--- config.mk ---
export PLATFORM = ihp-sg13g2
export DESIGN_NAME = conv_accum_writer_flat
export DESIGN_NICKNAME = d
export VERILOG_FILES = /design/src/rtl/conv_accum_writer_pkg.sv /design/src/rtl/conv_accum_writer_if.sv /design/src/rtl/conv_accum_writer_popcount9.sv /design/src/rtl/conv_accum_writer.sv /design/src/flat_wrapper.sv
export SDC_FILE = /design/constraint.sdc
export NUM_CORES = 1
export LEC_CHECK = 0
export BUFFER_PORTS_ARGS = -buffer_cell sg13g2_buf_2
export CAP_MARGIN = 0
export CORE_MARGIN = 25
export CORE_UTILIZATION = 35
export DETAILED_ROUTE_END_ITERATION = 10
export PLACE_DENSITY = 0.54
export SLEW_MARGIN = 20
export SYNTH_ARGS = -nofsm -noshare
export SYNTH_HDL_FRONTEND = slang
export SYNTH_HIERARCHICAL = 1
export SYNTH_SLANG_ARGS = --single-unit
--- constraint.sdc ---
create_clock -name clock -period 2.6 [get_ports clock]
set_input_delay 0.39 -clock clock [delete_from_list [all_inputs] [get_ports clock]]
set_output_delay 0.39 -clock clock [all_outputs]
set_load 0.02 [all_outputs]
--- src/rtl/conv_accum_writer_pkg.sv ---
// Shared constants, FSM encoding and write payload type for the conv accumulator writer.
package conv_accum_writer_pkg;

  localparam int unsigned N_TAPS = 9;
  localparam int unsigned WORD_W = 16;
  localparam int unsigned ADDR_W = 12;
  localparam int unsigned CNT_W  = 4;
  localparam int unsigned PTR_W  = 4;
  localparam int unsigned THRESH = N_TAPS / 2;

  typedef enum logic [1:0] {
    ST_IDLE  = 2'd0,
    ST_RUN   = 2'd1,
    ST_FLUSH = 2'd2,
    ST_DONE  = 2'd3
  } state_e;

  typedef struct packed {
    logic [ADDR_W-1:0] addr;
    logic [WORD_W-1:0] data;
  } sram_wr_t;

endpackage

--- src/rtl/conv_accum_writer_if.sv ---
// Pixel-flag input, SRAM write and status signals of the conv accumulator writer.
interface conv_accum_writer_if;
  import conv_accum_writer_pkg::*;

  logic              start;
  logic [ADDR_W-1:0] base_addr;
  logic [N_TAPS-1:0] neg_flags;
  logic              flags_valid;
  logic              flags_last;
  logic              sram_write_enable;
  logic [ADDR_W-1:0] sram_write_address;
  logic [WORD_W-1:0] sram_write_data;
  logic              busy;
  logic              done;

  modport slave (
    input  start, base_addr, neg_flags, flags_valid, flags_last,
    output sram_write_enable, sram_write_address, sram_write_data, busy, done
  );

  modport master (
    output start, base_addr, neg_flags, flags_valid, flags_last,
    input  sram_write_enable, sram_write_address, sram_write_data, busy, done
  );

endinterface

--- src/rtl/conv_accum_writer_popcount9.sv ---
// Combinational population count of the nine conv-cell negative flags.
module popcount9
  import conv_accum_writer_pkg::*;
(
  input  logic [N_TAPS-1:0] bits_i,
  output logic [CNT_W-1:0]  count_c
);

  always_comb begin
    count_c = '0;
    for (int unsigned i = 0; i < N_TAPS; i++) begin
      count_c = count_c + CNT_W'(bits_i[i]);
    end
  end

endmodule

--- src/rtl/conv_accum_writer.sv ---
// Thresholds binary 3x3 dot products to one bit per pixel, packs 16 bits per word
// and writes the words to the output SRAM at incrementing addresses.
module conv_accum_writer
  import conv_accum_writer_pkg::*;
(
  input  logic                clock,
  input  logic                reset,
  conv_accum_writer_if.slave  bus
);

  state_e            state_q, state_d;
  logic [CNT_W-1:0]  neg_cnt_q, neg_cnt_d;
  logic              v1_q, v1_d;
  logic              l1_q, l1_d;
  logic [PTR_W-1:0]  bit_ptr_q, bit_ptr_d;
  logic [WORD_W-1:0] pack_q, pack_d;
  logic [ADDR_W-1:0] word_addr_q, word_addr_d;
  sram_wr_t          wr_q, wr_d;
  logic              we_q, we_d;
  logic              wr_last_q, wr_last_d;
  logic              busy_q, busy_d;
  logic              done_q, done_d;

  logic [CNT_W-1:0]  cnt_c;
  logic              accept_c;
  logic              bit_c;
  logic [WORD_W-1:0] pack_ins_c;

  popcount9 u_popcount (
    .bits_i  (bus.neg_flags),
    .count_c (cnt_c)
  );

  always_ff @(posedge clock) begin
    if (!reset) begin
      state_q     <= ST_IDLE;
      neg_cnt_q   <= '0;
      v1_q        <= 1'b0;
      l1_q        <= 1'b0;
      bit_ptr_q   <= '0;
      pack_q      <= '0;
      word_addr_q <= '0;
      wr_q        <= '0;
      we_q        <= 1'b0;
      wr_last_q   <= 1'b0;
      busy_q      <= 1'b0;
      done_q      <= 1'b0;
    end else begin
      state_q     <= state_d;
      neg_cnt_q   <= neg_cnt_d;
      v1_q        <= v1_d;
      l1_q        <= l1_d;
      bit_ptr_q   <= bit_ptr_d;
      pack_q      <= pack_d;
      word_addr_q <= word_addr_d;
      wr_q        <= wr_d;
      we_q        <= we_d;
      wr_last_q   <= wr_last_d;
      busy_q      <= busy_d;
      done_q      <= done_d;
    end
  end

  always_comb begin
    state_d     = state_q;
    bit_ptr_d   = bit_ptr_q;
    pack_d      = pack_q;
    word_addr_d = word_addr_q;
    wr_d        = wr_q;
    we_d        = 1'b0;
    wr_last_d   = 1'b0;
    done_d      = 1'b0;

    // Pixels enter the pipeline only while the frame is open.
    accept_c  = (state_q == ST_RUN) && bus.flags_valid;
    neg_cnt_d = cnt_c;
    v1_d      = accept_c;
    l1_d      = accept_c && bus.flags_last;

    case (state_q)
      ST_IDLE: begin
        if (bus.start) begin
          word_addr_d = bus.base_addr;
          bit_ptr_d   = '0;
          pack_d      = '0;
          state_d     = ST_RUN;
        end
      end
      ST_RUN: begin
        if (accept_c && bus.flags_last) state_d = ST_FLUSH;
      end
      ST_FLUSH: begin
        if (we_q && wr_last_q) begin
          state_d = ST_DONE;
          done_d  = 1'b1;
        end
      end
      ST_DONE: state_d = ST_IDLE;
      default: state_d = ST_IDLE;
    endcase

    // Odd dot product 9 - 2*cnt is positive exactly when cnt <= THRESH.
    bit_c                 = (neg_cnt_q <= CNT_W'(THRESH));
    pack_ins_c            = pack_q;
    pack_ins_c[bit_ptr_q] = bit_c;

    if (v1_q) begin
      if ((bit_ptr_q == PTR_W'(WORD_W - 1)) || l1_q) begin
        wr_d.addr   = word_addr_q;
        wr_d.data   = pack_ins_c;
        we_d        = 1'b1;
        wr_last_d   = l1_q;
        pack_d      = '0;
        bit_ptr_d   = '0;
        word_addr_d = word_addr_q + ADDR_W'(1);
      end else begin
        pack_d    = pack_ins_c;
        bit_ptr_d = bit_ptr_q + PTR_W'(1);
      end
    end

    busy_d = (state_d != ST_IDLE);
  end

  assign bus.sram_write_enable  = we_q;
  assign bus.sram_write_address = wr_q.addr;
  assign bus.sram_write_data    = wr_q.data;
  assign bus.busy               = busy_q;
  assign bus.done               = done_q;

endmodule

--- src/flat_wrapper.sv ---
// flat-port wrapper written by rule: the top's interface ports become plain ports
module conv_accum_writer_flat import conv_accum_writer_pkg::*;
  (clock, reset, bus_start, bus_base_addr, bus_neg_flags, bus_flags_valid, bus_flags_last, bus_sram_write_enable, bus_sram_write_address, bus_sram_write_data, bus_busy, bus_done);
  conv_accum_writer_if bus_i ();
  input  logic clock;
  input  logic reset;
  input wire logic [$bits(bus_i.start)-1:0] bus_start;
  input wire logic [$bits(bus_i.base_addr)-1:0] bus_base_addr;
  input wire logic [$bits(bus_i.neg_flags)-1:0] bus_neg_flags;
  input wire logic [$bits(bus_i.flags_valid)-1:0] bus_flags_valid;
  input wire logic [$bits(bus_i.flags_last)-1:0] bus_flags_last;
  output wire logic [$bits(bus_i.sram_write_enable)-1:0] bus_sram_write_enable;
  output wire logic [$bits(bus_i.sram_write_address)-1:0] bus_sram_write_address;
  output wire logic [$bits(bus_i.sram_write_data)-1:0] bus_sram_write_data;
  output wire logic [$bits(bus_i.busy)-1:0] bus_busy;
  output wire logic [$bits(bus_i.done)-1:0] bus_done;
  assign bus_i.start = bus_start;
  assign bus_i.base_addr = bus_base_addr;
  assign bus_i.neg_flags = bus_neg_flags;
  assign bus_i.flags_valid = bus_flags_valid;
  assign bus_i.flags_last = bus_flags_last;
  assign bus_sram_write_enable = bus_i.sram_write_enable;
  assign bus_sram_write_address = bus_i.sram_write_address;
  assign bus_sram_write_data = bus_i.sram_write_data;
  assign bus_busy = bus_i.busy;
  assign bus_done = bus_i.done;
  conv_accum_writer u_core (.clock(clock), .reset(reset), .bus(bus_i));
endmodule
--- ihp-sg13g2_excerpts/config.mk ---
# Some lines of ihp-sg13g2/config.mk
# The design's config.mk overrides what is set with ?=.
export DONT_USE_CELLS += \
sg13g2_lgcp_1 \
sg13g2_sighold \
sg13g2_slgcp_1 \
sg13g2_dfrbp_2
export CORE_MARGIN ?= 17.5
export PLACE_DENSITY ?= 0.65
export MIN_ROUTING_LAYER    ?= Metal2
export MAX_ROUTING_LAYER    ?= Metal5
--- ihp-sg13g2_excerpts/tech.lef ---
# Some lines of ihp-sg13g2/lef/sg13g2_tech.lef
LAYER Metal1
  TYPE ROUTING ;
  DIRECTION HORIZONTAL ;
  PITCH 0.42 ;
  WIDTH 0.16 ;
END Metal1
LAYER Metal2
  TYPE ROUTING ;
  DIRECTION VERTICAL ;
  PITCH 0.48 ;
  WIDTH 0.20 ;
END Metal2
LAYER Metal3
  TYPE ROUTING ;
  DIRECTION HORIZONTAL ;
  PITCH 0.42 ;
  WIDTH 0.20 ;
END Metal3
LAYER Metal4
  TYPE ROUTING ;
  DIRECTION VERTICAL ;
  PITCH 0.48 ;
  WIDTH 0.20 ;
END Metal4
LAYER Metal5
  TYPE ROUTING ;
  DIRECTION HORIZONTAL ;
  PITCH 0.42 ;
  WIDTH 0.20 ;
END Metal5
# Some lines of ihp-sg13g2/lef/sg13g2_stdcell.lef
SITE CoreSite
  CLASS CORE ;
  SIZE 0.48 BY 3.78 ;
END CoreSite
--- ihp-sg13g2_excerpts/setRC.tcl ---
# Some lines of ihp-sg13g2/setRC.tcl
# kohm/um and pF/um, for estimates until the routed wires are extracted.
set_layer_rc -layer Metal2 -resistance 2.53519E-03 -capacitance 1.69121E-04
set_layer_rc -layer Metal3 -resistance 1.54329E-03 -capacitance 1.82832E-04
set_layer_rc -layer Metal4 -resistance 6.31424E-04 -capacitance 1.66454E-04
set_layer_rc -layer Metal5 -resistance 6.84051E-04 -capacitance 8.57431E-05
set_wire_rc -signal -resistance 2.07259E-03 -capacitance 1.73072E-04
set_wire_rc -clock -resistance 2.48603E-03 -capacitance 1.44812E-04
--- ihp-sg13g2_excerpts/cells.lib ---
/* An excerpt, not the whole library; the values are those that the flow read. Cells: for some kinds
   of gate, the type with the most total area after synthesis of run 1. It also covers part of the
   worst setup path after synthesis of run 1. Delay tables are given for some arcs of that path, cut
   to the rows and columns near its slews and loads. Of an arc's conditions, only those that set its
   delay on the path are kept. The other tables are samples, cut to their first index points.
   Everything else is left out. */
/* ihp-sg13g2/lib/sg13g2_stdcell_typ_1p20V_25C.lib */
library (sg13g2_stdcell_typ_1p20V_25C) {
  delay_model : table_lookup;
  capacitive_load_unit (1,pf);
  leakage_power_unit : "1pW";
  time_unit : "1ns";
  voltage_unit : "1V";
  nom_temperature : 25;
  nom_voltage : 1.2;
  operating_conditions (sg13g2_stdcell_typ_1p20V_25C) {
    process : 1;
    temperature : 25;
    voltage : 1.2;
  }
  power_lut_template (POWER_7x7ds1) {
    variable_1 : input_transition_time;
    variable_2 : total_output_net_capacitance;
  }
  lu_table_template (TIMING_DELAY_7x7ds1) {
    variable_1 : input_net_transition;
    variable_2 : total_output_net_capacitance;
  }
  power_lut_template (passive_POWER_7x1ds1) {
    variable_1 : input_transition_time;
  }
  cell (sg13g2_and2_1) {
    area : 9.072;
    pin (X) {
      direction : "output";
      function : "(A*B)";
      timing () {
        related_pin : "B";
        timing_sense : positive_unate;
        timing_type : combinational;
        cell_rise (TIMING_DELAY_7x7ds1) {
          index_1 ("0.0186, 0.0966");
          index_2 ("0.001, 0.0234");
          values ( \
            "0.0708644, 0.139707", \
            "0.101782, 0.171414" \
          );
        }
      }
    }
    pin (A) {
      direction : "input";
      capacitance : 0.00254256;
    }
    pin (B) {
      direction : "input";
      capacitance : 0.00253612;
    }
  }
  cell (sg13g2_dfrbpq_1) {
    area : 48.9888;
    cell_leakage_power : 510.516;
    pin (Q) {
      direction : "output";
      function : "IQ";
    }
    pin (CLK) {
      direction : "input";
      capacitance : 0.00276968;
      internal_power () {
        rise_power (passive_POWER_7x1ds1) {
          index_1 ("0.0186, 0.0966, 0.174");
          values ( \
            "0.0110468, 0.0106605, 0.0106869" \
          );
        }
      }
    }
    pin (D) {
      direction : "input";
      capacitance : 0.00141962;
    }
    pin (RESET_B) {
      direction : "input";
      capacitance : 0.00508666;
    }
    ff (IQ,IQN) {
      clear : "RESET_B'";
      clocked_on : "CLK";
      next_state : "D";
    }
  }
  cell (sg13g2_mux2_1) {
    area : 18.144;
    cell_leakage_power : 246.339;
    pin (X) {
      direction : "output";
      function : "(!S*A0)+(S*A1)";
    }
    pin (A0) {
      direction : "input";
      capacitance : 0.00278055;
    }
    pin (A1) {
      direction : "input";
      capacitance : 0.00288461;
    }
    pin (S) {
      direction : "input";
      capacitance : 0.00505031;
    }
  }
  cell (sg13g2_mux2_2) {
    area : 19.9584;
    pin (X) {
      direction : "output";
      function : "(!S*A0)+(S*A1)";
      timing () {
        related_pin : "S";
        timing_sense : negative_unate;
        timing_type : combinational;
        when : "(A0 * !A1)";
        cell_fall (TIMING_DELAY_7x7ds1) {
          index_1 ("0.174, 0.3294, 0.6408");
          index_2 ("0.001, 0.0468, 0.078");
          values ( \
            "0.214624, 0.293276, 0.331283", \
            "0.245266, 0.323874, 0.36169", \
            "0.28999, 0.36845, 0.406695" \
          );
        }
      }
    }
    pin (A0) {
      direction : "input";
      capacitance : 0.00277208;
    }
    pin (A1) {
      direction : "input";
      capacitance : 0.00287527;
    }
    pin (S) {
      direction : "input";
      capacitance : 0.00504218;
    }
  }
  cell (sg13g2_nand2_1) {
    area : 7.2576;
    cell_leakage_power : 81.2456;
    pin (Y) {
      direction : "output";
      function : "!(A*B)";
    }
    pin (A) {
      direction : "input";
      capacitance : 0.00288593;
    }
    pin (B) {
      direction : "input";
      capacitance : 0.00297812;
    }
  }
  cell (sg13g2_nor2_1) {
    area : 7.2576;
    cell_leakage_power : 82.9235;
    pin (Y) {
      direction : "output";
      function : "!(A+B)";
      internal_power () {
        related_pin : "B";
        rise_power (POWER_7x7ds1) {
          index_1 ("0.0186, 0.0966");
          index_2 ("0.001, 0.0234");
          values ( \
            "0.00214703, 0.00254861", \
            "0.00206685, 0.00230515" \
          );
        }
      }
    }
    pin (A) {
      direction : "input";
      capacitance : 0.00304068;
    }
    pin (B) {
      direction : "input";
      capacitance : 0.00291906;
    }
  }
  cell (sg13g2_o21ai_1) {
    area : 9.072;
    pin (Y) {
      direction : "output";
      function : "!((A1+A2)*B1)";
      timing () {
        related_pin : "A2";
        timing_sense : negative_unate;
        timing_type : combinational;
        cell_rise (TIMING_DELAY_7x7ds1) {
          index_1 ("0.0186, 0.0966");
          index_2 ("0.001, 0.0234");
          values ( \
            "0.0584838, 0.216364", \
            "0.0878974, 0.251992" \
          );
        }
      }
    }
    pin (A1) {
      direction : "input";
      capacitance : 0.00337155;
    }
    pin (A2) {
      direction : "input";
      capacitance : 0.0033406;
    }
    pin (B1) {
      direction : "input";
      capacitance : 0.00320963;
    }
  }
  cell (sg13g2_xnor2_1) {
    area : 14.5152;
    pin (Y) {
      direction : "output";
      function : "!(A^B)";
      timing () {
        related_pin : "A";
        timing_sense : positive_unate;
        timing_type : combinational;
        when : "B";
        cell_rise (TIMING_DELAY_7x7ds1) {
          index_1 ("0.0186, 0.0966, 0.174");
          index_2 ("0.001, 0.0234, 0.039");
          values ( \
            "0.0729248, 0.140903, 0.184162", \
            "0.10391, 0.172873, 0.216345", \
            "0.125105, 0.195179, 0.238819" \
          );
        }
      }
    }
    pin (A) {
      direction : "input";
      capacitance : 0.00562179;
    }
    pin (B) {
      direction : "input";
      capacitance : 0.00508831;
    }
  }
}
# Use of the excerpt's cells after synthesis of run 1

Cells by type:

| library cell                  | number | total area (um^2) |
|---|---|---|
| dfrbpq_1                      | 72     | 3527.2 |
| nor2_1                        | 79     | 573.4 |
| mux2_1                        | 17     | 308.4 |
| nand2_1                       | 37     | 268.5 |
| xnor2_1                       | 11     | 159.7 |
| o21ai_1                       | 15     | 136.1 |
| and2_1                        | 12     | 108.9 |
| mux2_2                        | 2      | 39.9 |
| types not in the excerpt (27) | 171    | 1828.2 |
| all cells                     | 416    | 6950.3 |

# Cell delays on the worst setup path before layout of run 1

OpenSTA, ideal clock, no wires.

Path type: in2reg
Input arrival: 0.3900 ns

Arcs:

| library cell | arc     | edges        | slew at the input (ns) | fanout | load (pF) | cell delay (ns) |
|---|---|---|---|---|---|---|
| xnor2_1      | A to Y  | rise to rise | 0.0000                 | 1      | 0.0051    | 0.0780 |
| xnor2_1      | B to Y  | rise to rise | 0.0707                 | 4      | 0.0215    | 0.1925 |
| mux2_2       | S to X  | rise to fall | 0.2061                 | 2      | 0.0060    | 0.2295 |
| o21ai_1      | A2 to Y | fall to rise | 0.0411                 | 2      | 0.0082    | 0.1180 |
| xnor2_1      | B to Y  | rise to rise | 0.1183                 | 1      | 0.0051    | 0.1189 |
| xnor2_1      | B to Y  | rise to rise | 0.0872                 | 1      | 0.0026    | 0.1013 |
| and2_1       | B to X  | rise to rise | 0.0630                 | 1      | 0.0014    | 0.0897 |

Arrival: 1.3179 ns
Data required time: 2.4831 ns
Path slack: 1.1651 ns

==> impl_results.md, run 1 <==
- Failing checks: max-fanout violations
- Tapcells inserted: 0
- Main combinational cell family by area after synthesis: simple AND/OR/NAND/NOR gates
- Skew final: 0.00522 ns
- Min Hold Slack: 0.274 ns
- Area of the core: 0.0191 mm²
- CTS tree: built
- Flop pwr share: 51.1%
- Crit-path max FO: 8
- Fin crit share: 57.6%
- Drt pass-1 iters: 7
- Comb pwr share: 5.6%
- DP Wirelength: 10100 µm
- XOR/XNOR Fraction of Synth Area: 2.92%
- Gpl congestion: 0.505
- CTS Buf Count: 17
- GR Overflow Total: 0
- Final Setup Violations: 0
- Sink Count: 72
- Pins Over Slew Limit: 0
- Netlist cell types: 35
- P&R area growth vs syn: 25.5%
- Fin Setup TNS: 0 ns
- Mapped cell area: 0.00695 mm²
- Crit Path Category: flop to flop
- Top Ports: 57
- Top cells by area, synth: dfrbpq_1 (51%), nor2_1 (8.2%), mux2_1 (4.4%)
- Worst Hold Class: input pin to flop
- Min Tclk post-route: 1.50 ns
- Avg Cell Area, Syn: 16.7 µm²
- Sw frac: 16.4%
- Buffers added on ports: 56
- FF-to-FF setup slack: 1.10 ns
- Fraction of the yosys area taken by sequential cells: 50.7%
- Detailed-route DRC error count: 0
- Final nets: 595
- Data arrival, critical path: 1.66 ns
- Number of DRC markers in iteration 0: 228
- Status: finished with violations
- Clk pwr share: 43.3%
- Clk buf depth: 2
- CP Data Required Time: 2.76 ns
- Primary FF master, synth: dfrbpq_1
- MaxCap Viol Count: 0
- Multi-input logic area: 0.00308 mm²
- Site row count: 36
- Antenna violations before repair: 0
- Final number of hold-violating endpoints: 0
- Die Wd: 191 µm
- First-pass GRT wire length: 21100 µm
- Leak: 0.690 µW
- Unrepaired setup endpoints after global routing: false
- Synth top area share: 50.7%
- Cts hold-fix bufs: 0
- DR vias/cell: 5.52
- Share of layout cells above drive strength 1: 15.1%
- Worst-Skew Late Latency: 0.29 ns
- Simple-Gate Fraction of Synth Area: 24.8%
- Post-CTS sizing: 0
- Max frequency: 0.668 GHz
- Post-CTS Repair Setup Buffers: 0
- FF+latch count, synth: 72
- Area fraction in compound gates after synthesis: 11.6%
- Leading area contributor after synthesis: dfrbpq_1
- Die H: 191 µm
- Worst Setup Start Kind: flop
- CTS clock-pin slew for the worst setup and hold paths: 0.03 ns
- Vias in the first global route: 3419
- Via Count: 3174
- WL final: 13000 µm
- Clk root buf: buf_8
- Internal power: 2540 µW
- Post-synthesis mux area share: 5.01%
- Area of the die: 0.0365 mm²
- Most frequent cells after synthesis: nor2_1 (79), dfrbpq_1 (72), nand2_1 (37)
- Normalized max-slew margin: 86.8%
- CTS H-tree depth: 4
- Post-Syn Instances: 416
- Final ANT Viol Nets: 0
- Max-fanout violation count: 1
- Count leader, synth: nor2_1
- ANT cells: 0
- Largest net degree at the start of global routing: 17
- Fill cell count: 1152
- Least-Margin Pin Slew: 0.332 ns
- Syn. warnings: 5
- Overall routing resource usage: 5.02%
- Avg WL per Cell: 22.6 µm
- Peak VDD IR: 0.0234 V
- P_sw: 499 µW
- Initial core utilization: 36.4%
- Setup crit end kind: flop
- PwrDens: 348 mW/mm²
- Sequential cell area: 0.00353 mm²
-- worst max-delay path, cell delays in order (launching register included) --
cell      delay [ns]
dfrbpq_1        0.18
buf_1           0.14
and4_1          0.18
o21ai_1         0.31
buf_1           0.23
buf_1           0.19
nor2_1          0.07
nor3_1          0.07
-- power groups by stage --
| stage | logic [µW] | registers (µW) | clock network (µW) |
|---|---|---|---|
| finish | 169 | 1550 | 1310 |
| global route | 191 | 1550 | 1390 |
| CTS | 169 | 1550 | 1340 |
| detailed placement | 168 | 1570 | 0 |
| global placement | 166 | 1560 | 0 |
| floorplan | 118 | 1560 | 0 |
-- final cells by class --
type                    count  share of cell area (%)
flip-flops and latches     72                    40.4
multi-input cells         308                    35.3
repair buffers             90                    8.66
clock buffers              17                    8.59
tie cells                  72                    5.99
clock inverters             8                   0.499
inverters                   8                   0.499
-- layer usage --
layer | part of all wire (%) | track usage [%] | vias up | wire length [µm]
Metal5 | 0.038 | 0 | - | 5
Metal4 | 0.91 | 0 | 2 | 118
Metal3 | 45 | 7.96 | 36 | 5910
Metal2 | 54 | 12.6 | 1397 | 6970
Metal1 | - | - | 1739 | -
-- cell usage in the layout, fill, tap and decap left out, types with 2 or more instances in the layout --
| cell | count |
|---|---|
| nor2_1 | 79 |
| a22oi_1 | 18 |
| buf_1 | 34 |
| nand3_1 | 5 |
| nand2_1 | 37 |
| a221oi_1 | 10 |
| xnor2_1 | 11 |
| buf_16 | 16 |
| and4_1 | 5 |
| buf_2 | 56 |
| mux2_1 | 17 |
| nor3_2 | 6 |
| inv_1 | 16 |
| nand4_1 | 9 |
| nor2b_1 | 4 |
| o21ai_1 | 15 |
| tiehi | 72 |
| and3_1 | 2 |
| or3_1 | 2 |
| a21oi_1 | 22 |
| nor2_2 | 2 |
| xor2_1 | 3 |
| nor3_1 | 25 |
| dfrbpq_1 | 72 |
| a21o_1 | 9 |
| mux2_2 | 2 |
| nand2b_1 | 7 |
| and2_1 | 12 |
-- logic make-up after synthesis --
family | count (synthesis)
muxes | 19
other | 1
buffers and inverters | 35
DFF | 72
and+or+nand+nor | 200
xor gates and xnor gates | 14
AOI/OAI and AO/OA | 75
-- worst paths after layout --
check                                         start                            end  cells after the start
worst min register to register    u_core/pack_q[15]              u_core/pack_q[15]                      2
worst max register to register  u_core/bit_ptr_q[1]  u_core/bus.sram_write_data[2]                      7
worst max-delay path            u_core/bit_ptr_q[1]  u_core/bus.sram_write_data[2]                      7
worst min-delay path                bus_flags_valid                    u_core/v1_q                      2
-- sequential cells by signal, indices dropped and copies added (netlist names) --
register / cells
u_core/bit_ptr_q: 4
u_core/bus.busy: 1
u_core/bus.done: 1
u_core/bus.sram_write_address: 12
u_core/bus.sram_write_data: 16
u_core/bus.sram_write_enable: 1
u_core/l1_q: 1
u_core/neg_cnt_q: 4
u_core/pack_q: 16
u_core/state_q: 2
u_core/v1_q: 1
u_core/word_addr_q: 12
u_core/wr_last_q: 1
-- per-stage QoR --
step | utilization (%) | power (µW) | setup slack, ns | std cells | instance area, µm²
finish | 45.7 | 3040 | 1.10 | 575 | 8720
global route | 45.7 | 3140 | 0.929 | 575 | 8720
CTS | 45.7 | 3060 | 1.09 | 575 | 8720
detailed placement | 41.6 | 1730 | 0.970 | 550 | 7930
global placement | 41.6 | 1730 | 1.01 | 550 | 7930
floorplan | - | 1680 | 1.17 | 487 | 7470
(Power assumes the default switching activity.)
==> run 2, diff against run 1 <==
Settings changed: PLACE_DENSITY 0.54 to 0.56.
Clock period 2.6 ns to 1.3 ns, I/O delays scaled along.
==> run 2 against run 1 <==
The flow still finishes with violations (max-fanout violations). First-iteration DRC count is 32% lower. Critical path depth down 1. Clock skew increased by 0.0040 ns. Maximum frequency up 28%. Die area unchanged. Global-route usage grew 0.16 points. Combinational power rose by 120%. Setup slack lost 0.98 ns. Count of clock-buffer cells in the layout stayed put. Routed wire length increased by 3.0%. Final cell count rose by 3.7%. Critical path type unchanged. Critical endpoint is now u_core/bus.sram_write_data[4]. Highest routed layer is now Metal4.
==> impl_results.md, run 2 (synthesis gave the netlist of run 1 again) <==
- Via Count: 3244 (was 3174)
- Data arrival, critical path: 1.33 ns (was 1.66 ns)
- Detailed-route DRC error count: 0 (unchanged)
- Max frequency: 0.852 GHz (was 0.668 GHz)
- R2R Path Start: u_core/bit_ptr_q[1] (unchanged)
- DR vias/cell: 5.44 (was 5.52)
- DR WL Metal4: 279 µm (was 118 µm)
- Wl on Metal2: 7230 µm (was 6970 µm)
- First-pass GRT wire length: 21600 µm (was 21100 µm)
- Fill cell count: 1152 (unchanged)
- CTS tree: built (unchanged)
- DP Wirelength: 10500 µm (was 10100 µm)
- Site row count: 36 (unchanged)
- CTS H-tree depth: 4 (unchanged)
- Number of DRC markers in iteration 0: 156 (was 228)
- Failing checks: max-fanout violations (unchanged)
- Crit-path max FO: 8 (unchanged)
- Worst-Skew Late Latency: 0.30 ns (was 0.29 ns)
- ANT cells: 0 (unchanged)
- Gpl congestion: 0.503 (was 0.505)
- Unrepaired setup endpoints after global routing: false (unchanged)
- CTS Buf Count: 17 (unchanged)
- Vias in the first global route: 3468 (was 3419)
- Sequential cell area: 0.00353 mm² (unchanged)
- Final number of hold-violating endpoints: 0 (unchanged)
- Final ANT Viol Nets: 0 (unchanged)
- Buffers added on ports: 56 (unchanged)
- Tapcells inserted: 0 (unchanged)
- Setup crit end kind: flop (unchanged)
- Peak VDD IR: 0.0276 V (was 0.0234 V)
- Layout Utilization: 46.9% (was 45.7%)
- GR Overflow Total: 0 (unchanged)
- Final Setup Violations: 0 (unchanged)
- R2R Path End: u_core/bus.sram_write_data[4] (was u_core/bus.sram_write_data[2])
- Fin crit share: 90.3% (was 57.6%)
- Multi-input logic area: 0.00308 mm² (about the same)
- Most common cell after layout, fill and taps aside: nor2_1 (unchanged)
- Most used cell, CP: buf_2 (was buf_1)
- Hold_sp: bus_flags_valid (unchanged)
- Die Wd: 191 µm (unchanged)
- Crit-path cells: nand4_1 -> a21oi_2 -> buf_2 -> buf_2 -> nor2_1 -> nor3_1 (was buf_1 -> and4_1 -> o21ai_1 -> buf_1 -> buf_1 -> nor2_1 -> nor3_1)
- Final nets: 616 (was 595)
- Initial core utilization: 36.4% (unchanged)
- Worst Hold Class: input pin to flop (unchanged)
- FF-to-FF setup slack: 0.13 ns (was 1.10 ns)
- Hold endpoint: u_core/v1_q (unchanged)
- Sink Count: 72 (unchanged)
- Min Hold Slack: 0.0673 ns (was 0.274 ns)
- WHS Path Cells: 2 (unchanged)
- Skew final: 0.00919 ns (was 0.00522 ns)
- Drt pass-1 iters: 4 (was 7)
- Share of layout cells above drive strength 1: 17.1% (was 15.1%)
- Least-Margin Pin Slew: 0.217 ns (was 0.332 ns)
- Status: finished with violations (unchanged)
- Avg WL per Cell: 22.5 µm (was 22.6 µm)
- Commonest cells after routing, fill and taps aside: nor2_1 (79), dfrbpq_1 (72), tiehi (72), buf_2 (67), buf_1 (41) (was nor2_1 (79), dfrbpq_1 (72), tiehi (72), buf_2 (56), nand2_1 (37))
- PwrDens: 681 mW/mm² (was 348 mW/mm²)
- CP max-delay cell: dfrbpq_1 (was o21ai_1)
- WL final: 13400 µm (was 13000 µm)
- Min Tclk post-route: 1.17 ns (was 1.50 ns)
- Overall routing resource usage: 5.18% (was 5.02%)
- Crit Path Category: flop to flop (unchanged)
- MaxCap Viol Count: 0 (unchanged)
- Antenna violations before repair: 0 (unchanged)
- Top Ports: 57 (unchanged)
- P&R area growth vs syn: 28.6% (was 25.5%)
- CTS clock-pin slew for the worst setup and hold paths: 0.03 ns (about the same)
- CP peak stage delay: 0.25 ns (was 0.31 ns)
- Area of the core: 0.0191 mm² (unchanged)
- Normalized max-slew margin: 91.3% (was 86.8%)
- DR WL Metal3: 5880 µm (was 5910 µm)
- Clk root buf: buf_8 (unchanged)
- Die H: 191 µm (unchanged)
- Worst Setup Start Kind: flop (unchanged)
- Leak: 0.680 µW (was 0.690 µW)
- FF-to-FF path depth: 6 (was 7)
- Pins Over Slew Limit: 0 (unchanged)
- CP Data Required Time: 1.46 ns (was 2.76 ns)
- Area of the die: 0.0365 mm² (unchanged)
- Clk buf depth: 2 (unchanged)
- Max-fanout violation count: 1 (unchanged)
- Largest net degree at the start of global routing: 17 (unchanged)
[run 2: cell types whose count changed in the layout (fill, tap and decap cells not counted)]
| cell | previous run | this run |
|---|---|---|
| buf_2 | 56 | 67 |
| buf_1 | 34 | 41 |
| buf_8 | 1 | 3 |
| a21oi_2 | 1 | 2 |
| a21oi_1 | 22 | 21 |
| buf_4 | 0 | 1 |
[run 2: worst max path at each step]
stage,end,depth (start not counted),startpoint,slack (ns)
4_1_cts,u_core/bus.sram_write_data[11],6,u_core/bit_ptr_q[1],0.05
2_1_floorplan,u_core/neg_cnt_q[1],7,bus_neg_flags[1],0.06
6_report,u_core/bus.sram_write_data[4],6,u_core/bit_ptr_q[1],0.13
3_3_place_gp,u_core/neg_cnt_q[1],9,bus_neg_flags[1],-0.01
3_5_place_dp,u_core/neg_cnt_q[2],9,bus_neg_flags[1],-0.04
5_1_grt,u_core/bus.sram_write_data[2],6,u_core/bit_ptr_q[1],0.01
[run 2: stage by stage]
step	cell area (µm²)	cells	TNS (ns)	total power [µW]	worst slack [ns]
4_1_cts	8920	596	0	6140	0.0515
3_3_place_gp	8120	571	-0.0144	3490	-0.0144
2_1_floorplan	7470	487	0	3360	0.0601
6_report	8940	596	0	6090	0.127
3_5_place_dp	8120	571	-0.0702	3500	-0.0354
5_1_grt	8940	596	0	6300	0.0147
[run 2: timing repair]
| item | in CTS | in global routing |
|---|---|---|
| setup buffers | 0 | 0 |
| gates resized for setup | 0 | 7 |
| hold buffers | 0 | 0 |
| endpoints found under the setup margin | 0 | 17 |
[run 2: cell type report]
cell class	instances	share of cell area (%)
Sequential cell	72	39.5
Multi-Input combinational cell	308	34.5
Timing Repair Buffer	111	10.8
Clock buffer	17	8.38
Tie cell	72	5.85
Clock inverter	8	0.487
Inverter	8	0.487
[run 2: report_power, final]
group          total [µW]  switching (µW)  internal, µW
sequential           3100            24.8          3080
combinational         376             212           164
clock                2610             757          1860
[run 2: critical path: cells and delay by family, from the launching register on]
kind | cells | cell delay [ns]
AOI/OAI and AO/OA | 1 | 0.16
buffers and inverters | 2 | 0.31
DFF | 1 | 0.25
and+or+nand+nor | 3 | 0.33
[run 2: per-layer routing]
metal	GRT usage, %	part of all wire, %
Metal5	0	0
Metal2	13.0	54
Metal4	0.220	2.1
Metal3	8.08	44
==> run 3, diff against run 2 <==
Settings changed: PLACE_DENSITY 0.56 to not set, PLACE_DENSITY_LB_ADDON set to 0.1.
==> run 3 against run 2 <==
The flow still finishes with violations (max-fanout violations). Cell area fell by 0.14%. Count of clock-buffer cells in the layout did not move. Die area unchanged. Combinational power hardly changed. Sequential power hardly changed. Via count fell by 1.1%. Register-to-register slack is essentially flat. Sequential cell count stayed put. Sequential share of layout area increased by 0.077 points. Clock skew up 0.0016 ns. Critical endpoint is now u_core/bus.sram_write_data[3].
==> impl_results.md, run 3 (synthesis gave the netlist of run 1 again) <==
- Overall routing resource usage: 5.28% (was 5.18%)
- Max frequency: 0.850 GHz (was 0.852 GHz)
- CP Buf/Inv Count: 1 (was 2)
- Leak: 0.680 µW (about the same)
- Area of the core: 0.0191 mm² (unchanged)
- Site row count: 36 (unchanged)
- Skew final: 0.0108 ns (was 0.00919 ns)
- PnR worst setup slack: 0.123 ns (was 0.127 ns)
- Detailed-route DRC error count: 0 (unchanged)
- CP max-delay cell: mux2_1 (was dfrbpq_1)
- Die Wd: 191 µm (unchanged)
- Least-Margin Pin Slew: 0.412 ns (was 0.217 ns)
- Fin crit share: 90.5% (was 90.3%)
- Initial core utilization: 36.4% (unchanged)
- Crit-path cells: buf_1 -> nand2_1 -> nor3_1 -> mux2_1 -> nor2_1 -> nor3_1 (was nand4_1 -> a21oi_2 -> buf_2 -> buf_2 -> nor2_1 -> nor3_1)
- ANT cells: 0 (unchanged)
- Top Ports: 57 (unchanged)
- Pre-CTS WS: -0.0301 ns (was -0.0354 ns)
- P&R area growth vs syn: 28.4% (was 28.6%)
- CTS H-tree depth: 4 (unchanged)
- Data arrival, critical path: 1.36 ns (was 1.33 ns)
- Buffers added on ports: 56 (unchanged)
- DP Wirelength: 10500 µm (about the same)
- Via Count: 3209 (was 3244)
- Normalized max-slew margin: 83.6% (was 91.3%)
- Area of the die: 0.0365 mm² (unchanged)
- Unrepaired setup endpoints after global routing: false (unchanged)
- Crit-path max FO: 7 (was 8)
- Post-CTS sizing: 0 (unchanged)
- Drt pass-1 iters: 4 (unchanged)
- GR Overflow Total: 0 (unchanged)
- Worst Setup Start Kind: flop (unchanged)
- Setup crit end kind: flop (unchanged)
- Max-fanout violation count: 1 (unchanged)
- DR WL Metal3: 6040 µm (was 5880 µm)
- Share of layout cells above drive strength 1: 17.7% (was 17.1%)
- Final number of hold-violating endpoints: 0 (unchanged)
- First-pass GRT wire length: 22000 µm (was 21600 µm)
- DR WL Metal4: 158 µm (was 279 µm)
- Gpl congestion: 0.502 (was 0.503)
- Post-CTS Repair Setup Buffers: 0 (unchanged)
- Min Tclk post-route: 1.18 ns (was 1.17 ns)
- Cts hold-fix bufs: 0 (unchanged)
- PwrDens: 684 mW/mm² (was 681 mW/mm²)
- Largest net degree at the start of global routing: 17 (unchanged)
- Pins Over Slew Limit: 0 (unchanged)
- Most used cell, CP: nor3_1 (was buf_2)
- Die H: 191 µm (unchanged)
- Sink Count: 72 (unchanged)
- CTS clock-pin slew for the worst setup and hold paths: 0.03 ns (about the same)
- Wl on Metal2: 7330 µm (was 7230 µm)
- Final ANT Viol Nets: 0 (unchanged)
- MaxCap Viol Count: 0 (unchanged)
- Status: finished with violations (unchanged)
- CTS Buf Count: 17 (unchanged)
- Final Setup Violations: 0 (unchanged)
- Vias in the first global route: 3482 (was 3468)
- Tapcells inserted: 0 (unchanged)
- Worst Hold Class: input pin to flop (unchanged)
- DR vias/cell: 5.42 (was 5.44)
- Antenna violations before repair: 0 (unchanged)
- Fin Setup TNS: 0 ns (unchanged)
- Avg WL per Cell: 22.8 µm (was 22.5 µm)
- Crit Path Category: flop to flop (unchanged)
- Tot Pwr: 6110 µW (was 6090 µW)
- CP delay by family, top: simple AND/OR/NAND/NOR gates (unchanged)
- WL final: 13500 µm (was 13400 µm)
- CP peak stage delay: 0.21 ns (was 0.25 ns)
- Peak VDD IR: 0.00837 V (was 0.0276 V)
- Number of DRC markers in iteration 0: 105 (was 156)
- Clk buf depth: 2 (unchanged)
- Commonest cells after routing, fill and taps aside: nor2_1 (79), tiehi (72), dfrbpq_1 (71), buf_2 (68), nand2_1 (37) (was nor2_1 (79), dfrbpq_1 (72), tiehi (72), buf_2 (67), buf_1 (41))
- CP Data Required Time: 1.48 ns (was 1.46 ns)
- Failing checks: max-fanout violations (unchanged)
- Clk root buf: buf_8 (unchanged)
- CTS tree: built (unchanged)
- Worst-Skew Late Latency: 0.30 ns (about the same)
- Final nets: 612 (was 616)
- Most common cell after layout, fill and taps aside: nor2_1 (unchanged)
[run 3: per-stage QoR]
stage / utilization (%) / instances / hold slack, ns / area, µm²
6_report: 46.8 / 592 / 0.0753 / 8930
3_5_place_dp: 42.6 / 567 / 0.266 / 8130
4_1_cts: 46.8 / 592 / 0.0624 / 8920
5_1_grt: 46.8 / 592 / 0.0695 / 8930
2_1_floorplan: - / 487 / 0.250 / 7470
3_3_place_gp: 42.6 / 567 / 0.265 / 8130
[run 3: worst reg2reg max path, stage delays in order (launching register included)]
cell and delay [ns]:
dfrbpq_1 0.20, buf_1 0.15, nand2_1 0.20, nor3_1 0.14, mux2_1 0.21, nor2_1 0.10
nor3_1 0.05
[run 3: cell type report]
cell class              instances  area, µm²
fillers                      1151      10100
tie cells                      72        523
multi-input cells             308       3080
inverters                       8       43.5
clock buffers                  17        749
flip-flops and latches         72       3530
repair buffers                107        956
clock inverters                 8       43.5
[run 3: path summary, 6_finish.rpt]
check	start	to	slack [ns]	cells past startpoint
max reg2reg	u_core/bit_ptr_q[0]	u_core/bus.sram_write_data[3]	0.12	6
min reg2reg	u_core/pack_q[15]	u_core/pack_q[15]	0.27	2
max	u_core/bit_ptr_q[0]	u_core/bus.sram_write_data[3]	0.12	6
min	bus_flags_valid	u_core/v1_q	0.08	2
[run 3: metal layers]
metal   up-vias  global-route usage, %  share of wire [%]
Metal1     1776                      -                  -
Metal3       35                   8.48                 45
Metal5        -                      0                  0
Metal2     1398                   13.1                 54
Metal4        0                      0                1.2
[run 3: power by group]
part,internal (µW),switching [µW]
registers,3080,25.8
logic,166,212
clock network,1860,769
total,5100,1010
